==> src/rtl/pe_seq_pkg.sv <==
// Shared types and defaults for the PE array sequencer and its run counter.
package pe_seq_pkg;

   typedef enum logic [1:0] {IDLE, LOAD, RUN, DONE} seq_state_t;

   localparam int CTRL_W_DEF = 8;
   localparam int CNT_W_DEF  = 8;
   localparam int NUM_PE_DEF = 4;

   // A single PE still needs a 1-bit index register.
   function automatic int idx_width(input int n);
      return (n > 1) ? $clog2(n) : 1;
   endfunction

endpackage

==> src/rtl/pe_array_sequencer_run_counter.sv <==
// Saturating down-counter for the compute phase: load, decrement, zero flag.
module run_counter
   import pe_seq_pkg::*;
#(
   parameter int CNT_W = CNT_W_DEF
) (
   input  logic             clock,
   input  logic             reset,
   input  logic             load,
   input  logic [CNT_W-1:0] load_val,
   input  logic             dec,
   output logic             zero
);

   logic [CNT_W-1:0] count_reg;

   always_ff @(posedge clock) begin
      if (!reset) begin
         count_reg <= '0;
      end else if (load) begin
         count_reg <= load_val;
      end else if (dec && (count_reg != '0)) begin
         count_reg <= count_reg - CNT_W'(1);
      end
   end

   assign zero = (count_reg == '0);

endmodule

==> src/rtl/pe_array_sequencer.sv <==
// Loads one control word per PE over a valid/ready stream, then enables the whole row for a
// programmed number of compute cycles and pulses done.
module pe_array_sequencer
   import pe_seq_pkg::*;
#(
   parameter int NUM_PE = NUM_PE_DEF,
   parameter int CTRL_W = CTRL_W_DEF,
   parameter int CNT_W  = CNT_W_DEF
) (
   input  logic              clock,
   input  logic              reset,
   input  logic              start,
   input  logic [CNT_W-1:0]  run_cycles,
   input  logic              abort,
   input  logic              cfg_valid,
   input  logic [CTRL_W-1:0] cfg_data,
   output logic              cfg_ready,
   output logic [CTRL_W-1:0] ctrl_out,
   output logic [NUM_PE-1:0] pe_en,
   output logic              busy,
   output logic              result_valid,
   output logic              done
);

   localparam int IDX_W = idx_width(NUM_PE);

   seq_state_t        state_reg;
   logic [IDX_W-1:0]  cfg_idx_reg;
   logic              run_en_reg;
   logic [NUM_PE-1:0] idx_onehot;
   logic              handshake;
   logic              last_pe;
   logic              cnt_load;
   logic              cnt_dec;
   logic              cnt_zero;

   assign cfg_ready = (state_reg == LOAD);
   assign handshake = cfg_valid && cfg_ready;
   assign last_pe   = (cfg_idx_reg == IDX_W'(NUM_PE - 1));
   assign cnt_load  = (state_reg == IDLE) && start;
   assign cnt_dec   = (state_reg == RUN) && !abort && !cnt_zero;

   generate
      for (genvar gi = 0; gi < NUM_PE; gi++) begin : g_onehot
         assign idx_onehot[gi] = (cfg_idx_reg == IDX_W'(gi));
      end
   endgenerate

   run_counter #(
      .CNT_W (CNT_W)
   ) u_run_counter (
      .clock    (clock),
      .reset    (reset),
      .load     (cnt_load),
      .load_val (run_cycles),
      .dec      (cnt_dec),
      .zero     (cnt_zero)
   );

   always_ff @(posedge clock) begin
      if (!reset) begin
         state_reg    <= IDLE;
         cfg_idx_reg  <= '0;
         run_en_reg   <= 1'b0;
         ctrl_out     <= '0;
         pe_en        <= '0;
         busy         <= 1'b0;
         result_valid <= 1'b0;
         done         <= 1'b0;
      end else begin
         pe_en        <= '0;
         run_en_reg   <= 1'b0;
         done         <= 1'b0;
         // Results appear one cycle after the operands are registered inside the PEs.
         result_valid <= run_en_reg;
         if (abort && (state_reg != IDLE)) begin
            state_reg    <= IDLE;
            cfg_idx_reg  <= '0;
            busy         <= 1'b0;
            result_valid <= 1'b0;
         end else begin
            case (state_reg)
               IDLE: begin
                  if (start) begin
                     cfg_idx_reg <= '0;
                     busy        <= 1'b1;
                     state_reg   <= LOAD;
                  end
               end
               LOAD: begin
                  if (handshake) begin
                     ctrl_out <= cfg_data;
                     pe_en    <= idx_onehot;
                     if (last_pe) begin
                        cfg_idx_reg <= '0;
                        state_reg   <= cnt_zero ? DONE : RUN;
                     end else begin
                        cfg_idx_reg <= cfg_idx_reg + IDX_W'(1);
                     end
                  end
               end
               RUN: begin
                  // One enable per remaining count; the zero check ends the phase.
                  if (!cnt_zero) begin
                     pe_en      <= '1;
                     run_en_reg <= 1'b1;
                  end else begin
                     state_reg <= DONE;
                  end
               end
               DONE: begin
                  done      <= 1'b1;
                  busy      <= 1'b0;
                  state_reg <= IDLE;
               end
               default: begin
                  state_reg <= IDLE;
                  busy      <= 1'b0;
               end
            endcase
         end
      end
   end

endmodule
==> config.mk <==
export PLATFORM = asap7
export DESIGN_NAME = pe_array_sequencer
export DESIGN_NICKNAME = d
export VERILOG_FILES = /design/src/rtl/pe_seq_pkg.sv /design/src/rtl/pe_array_sequencer_run_counter.sv /design/src/rtl/pe_array_sequencer.sv
export SDC_FILE = /design/constraint.sdc
export NUM_CORES = 1
export LEC_CHECK = 0
export BUFFER_PORTS_ARGS = -buffer_cell BUFx4_ASAP7_75t_R
export CELL_PAD_IN_SITES_DETAIL_PLACEMENT = 1
export CELL_PAD_IN_SITES_GLOBAL_PLACEMENT = 1
export CORE_ASPECT_RATIO = 2
export CORE_MARGIN = 2
export CORE_UTILIZATION = 42
export CORNER = BC
export DETAILED_ROUTE_END_ITERATION = 16
export MAX_ROUTING_LAYER = M5
export PLACE_DENSITY_LB_ADDON = 0.1
export SYNTH_ARGS = -nofsm -noshare
export SYNTH_HDL_FRONTEND = slang
export SYNTH_SLANG_ARGS = --single-unit
==> constraint.sdc <==
# times in ps, capacitances in fF
create_clock -name clock -period 210 [get_ports clock]
set_input_delay 21 -clock clock [delete_from_list [all_inputs] [get_ports clock]]
set_output_delay 21 -clock clock [all_outputs]
set_load 2 [all_outputs]
==> results.cfg <==
[drt]
ant_nets = 0
drt-total-wl_um = 494
drt-m2-wl_um = 147
post-route-drc-count = 0
drt_pass1_iterations = 4
top_layer = M5
m3_length_um = 263
wl_per_cell_um = 1.771
drt_iter0_markers = 42
vias_per_cell = 5.749
via_count = 1604
routed-wl-m4_um = 40

[floorplan]
ioPinCount = 37
die_y_um = 14.06
die_w_um = 9.032
die-area_um2 = 127.0
coreArea_um2 = 48.29
start_util = 0.4405
num_rows = 36

[worst_hold_path]
hold_depth = 3
worstHoldPathType = primary input to flop

[logic_synthesis]
synth.distinct_cells = 27
synth.avg_cell_area_um2 = 0.1237
synth_fp_nets = 193
synth-compound-area-share = 0.1803
yosys.area.top_type = DFFHQNx1
syn_area_um2 = 21.27
ys_seq_area_frac = 0.3838
synth_warnings = 1
synthCells = 172
ys_ff_latch = 28
synth_top_area_share = 0.3838
synthSimpleGateAreaFrac = 0.3167
synth_fa_ha_area_frac = 0
synth_area_leaders = DFFHQNx1 38%, AND3x1 8.2%, OA21x2 7.2%, NAND2x1 6.2%, OA211x2 6.0%
synth_xor_area_frac = 0.007539
synth_comb_area_leader = simple AND/OR/NAND/NOR gates

[timing]
setup_viol = 0
drv_slew = 0
finalSetupTns_ps = 0
slew-limit-headroom = 0.7831
min_period_ps = 182.5
rsz0062_at_grt = no
max_slew.worst_pin.slew_ps = 69.42
fmax_ghz = 5.480
holdWs_ps = 2.115
finClkSkew_ps = 3.515
min_period_over_period = 0.8690
finalHoldViolCount = 0

[place]
io_buffers = 36
place_congestion = 0.5695
dpl_cell_area_um2 = 26.29
dp_hpwl_um = 401.5

[clock_tree]
cts_buffers = 3
hold_buffers = 0
clk_pin_slew_ps = 36
insertion_delay_ps = 39
clockBufferDepth = 2
cts.sinks = 28
htree_levels = 1
cts_setup_buffers = 0
cts_resized = 0
cts-root-buf = BUFx2
cts_tree = built

[finish]
drive_gt1_frac = 0.4010
nets = 229
fillers = 379
multi_input_comb_area_um2 = 10.73
area_growth_pct = 24.95
finish.utilization = 0.5504
diodes = 0
fin_area_um2 = 26.58
regArea_um2 = 8.165
final_common_cell = BUFx4
mostFrequentLayoutCells = 36 x BUFx4, 28 x INVx1, 28 x DFFHQNx1, 20 x AND3x1

[critical_path]
slowest_delay_ps = 68
cp_max_fo = 10
cp_cell_sequence = INVx2, AND2x2, BUFx4
reg2regPathDepth = 5
critPathKind = flop to primary output
crit_end = cfg_ready
reg2reg_slack_ps = 33
startpoint_type = flop
cp-end-kind = primary output
cp_data_arrival_time_ps = 161
timing.rr.start = state_reg[1]
worstPathRequired_ps = 189
critPathLaunch = state_reg[0]
slowest_stage = DFFHQNx1
r2r_end = u_run_counter.count_reg[2]

[power]
p_per_area_nw_per_um2 = 15480
p_leak_uw = 0.01669
vdd_drop_max_uv = 6753

[run]
max-cap-violations = 0

[global_route]
grt_first_pass_wirelength_um = 766
grt_use_total = 0.06203
gr-total-overflow = 0
grt_pass1_vias = 1663
grt_max_degree = 26

[run_status]
status = completed
synthesized netlist by cell type:
| cell | n |
|---|---|
| AND3x1 | 20 |
| NAND3x1 | 2 |
| NOR3x1 | 1 |
| OR5x1 | 1 |
| OA211x2 | 11 |
| DFFHQNx1 | 28 |
| INVx1 | 28 |
| AND3x4 | 1 |
| AO31x2 | 1 |
| NAND2x1 | 15 |
| XNOR2x2 | 1 |
| AND5x1 | 4 |
| BUFx3 | 2 |
| OA21x2 | 15 |
| AO32x1 | 2 |
| AND4x1 | 5 |
| BUFx6f | 3 |
| INVx3 | 1 |
| BUFx2 | 2 |
| AOI21x1 | 1 |
| AO21x1 | 5 |
| INVx2 | 1 |
| OR3x1 | 5 |
| AND2x2 | 9 |
| OR4x1 | 4 |
| BUFx12f | 1 |
| NOR2x1 | 3 |
kinds of logic (layout without fill, tap and decap cells):
family | count (synthesis) | count (layout)
AO/OA/AOI/OAI | 35 | 35
XOR/XNOR | 1 | 1
AND/OR/NAND/NOR | 70 | 70
buffers and inverters | 38 | 73
flip-flops | 28 | 28
worst min-delay path by stage:
stage,start,end,slack (ps)
floorplan,run_cycles[4],u_run_counter.count_reg[4],30
global placement,run_en_reg,result_valid,42
detailed placement,run_en_reg,result_valid,42
CTS,run_cycles[4],u_run_counter.count_reg[4],2
global route,run_cycles[4],u_run_counter.count_reg[4],0.3
finish,run_cycles[4],u_run_counter.count_reg[4],2
report_power, final:
group / switching, uW / internal, uW / leakage [uW] / total, uW
clock: 64.3 / 22.7 / 0.000179 / 87.0
sequential: 12.5 / 213 / 0.00457 / 225
combinational: 47.5 / 51.9 / 0.0119 / 99.4
total: 124 / 287 / 0.0167 / 411
worst max-delay path, delay by kind of cell, from the launching register on:
kind	cells	cell delay (ps)
buffers and inverters	2	32
DFF	1	68
and+or+nand+nor	1	20
area by class of cell:
| class | count | share of cell area |
|---|---|---|
| multi-input combinational | 106 | 0.4037 |
| sequential | 28 | 0.3072 |
| timing repair buffer | 39 | 0.1481 |
| tap | 72 | 0.07899 |
| inverter | 30 | 0.05101 |
| clock buffer | 3 | 0.008228 |
| clock inverter | 1 | 0.002743 |
stage by stage:
step	instances	setup slack, ps	power [uW]
floorplan	172	51.34	303.9
global placement	275	35.41	329.5
detailed placement	275	31.55	331.4
CTS	279	25.50	414.4
global route	279	19.31	422.9
finish	279	27.52	411.4
metal layers:
metal / global-route usage / vias to the layer above
M1: - / 660
M2: 0.07442 / 845
M3: 0.1075 / 69
M4: 0.01774 / 30
M5: 0.03017 / 0
M6: - / 0
M7: - / -
(Power assumes the default switching activity.)
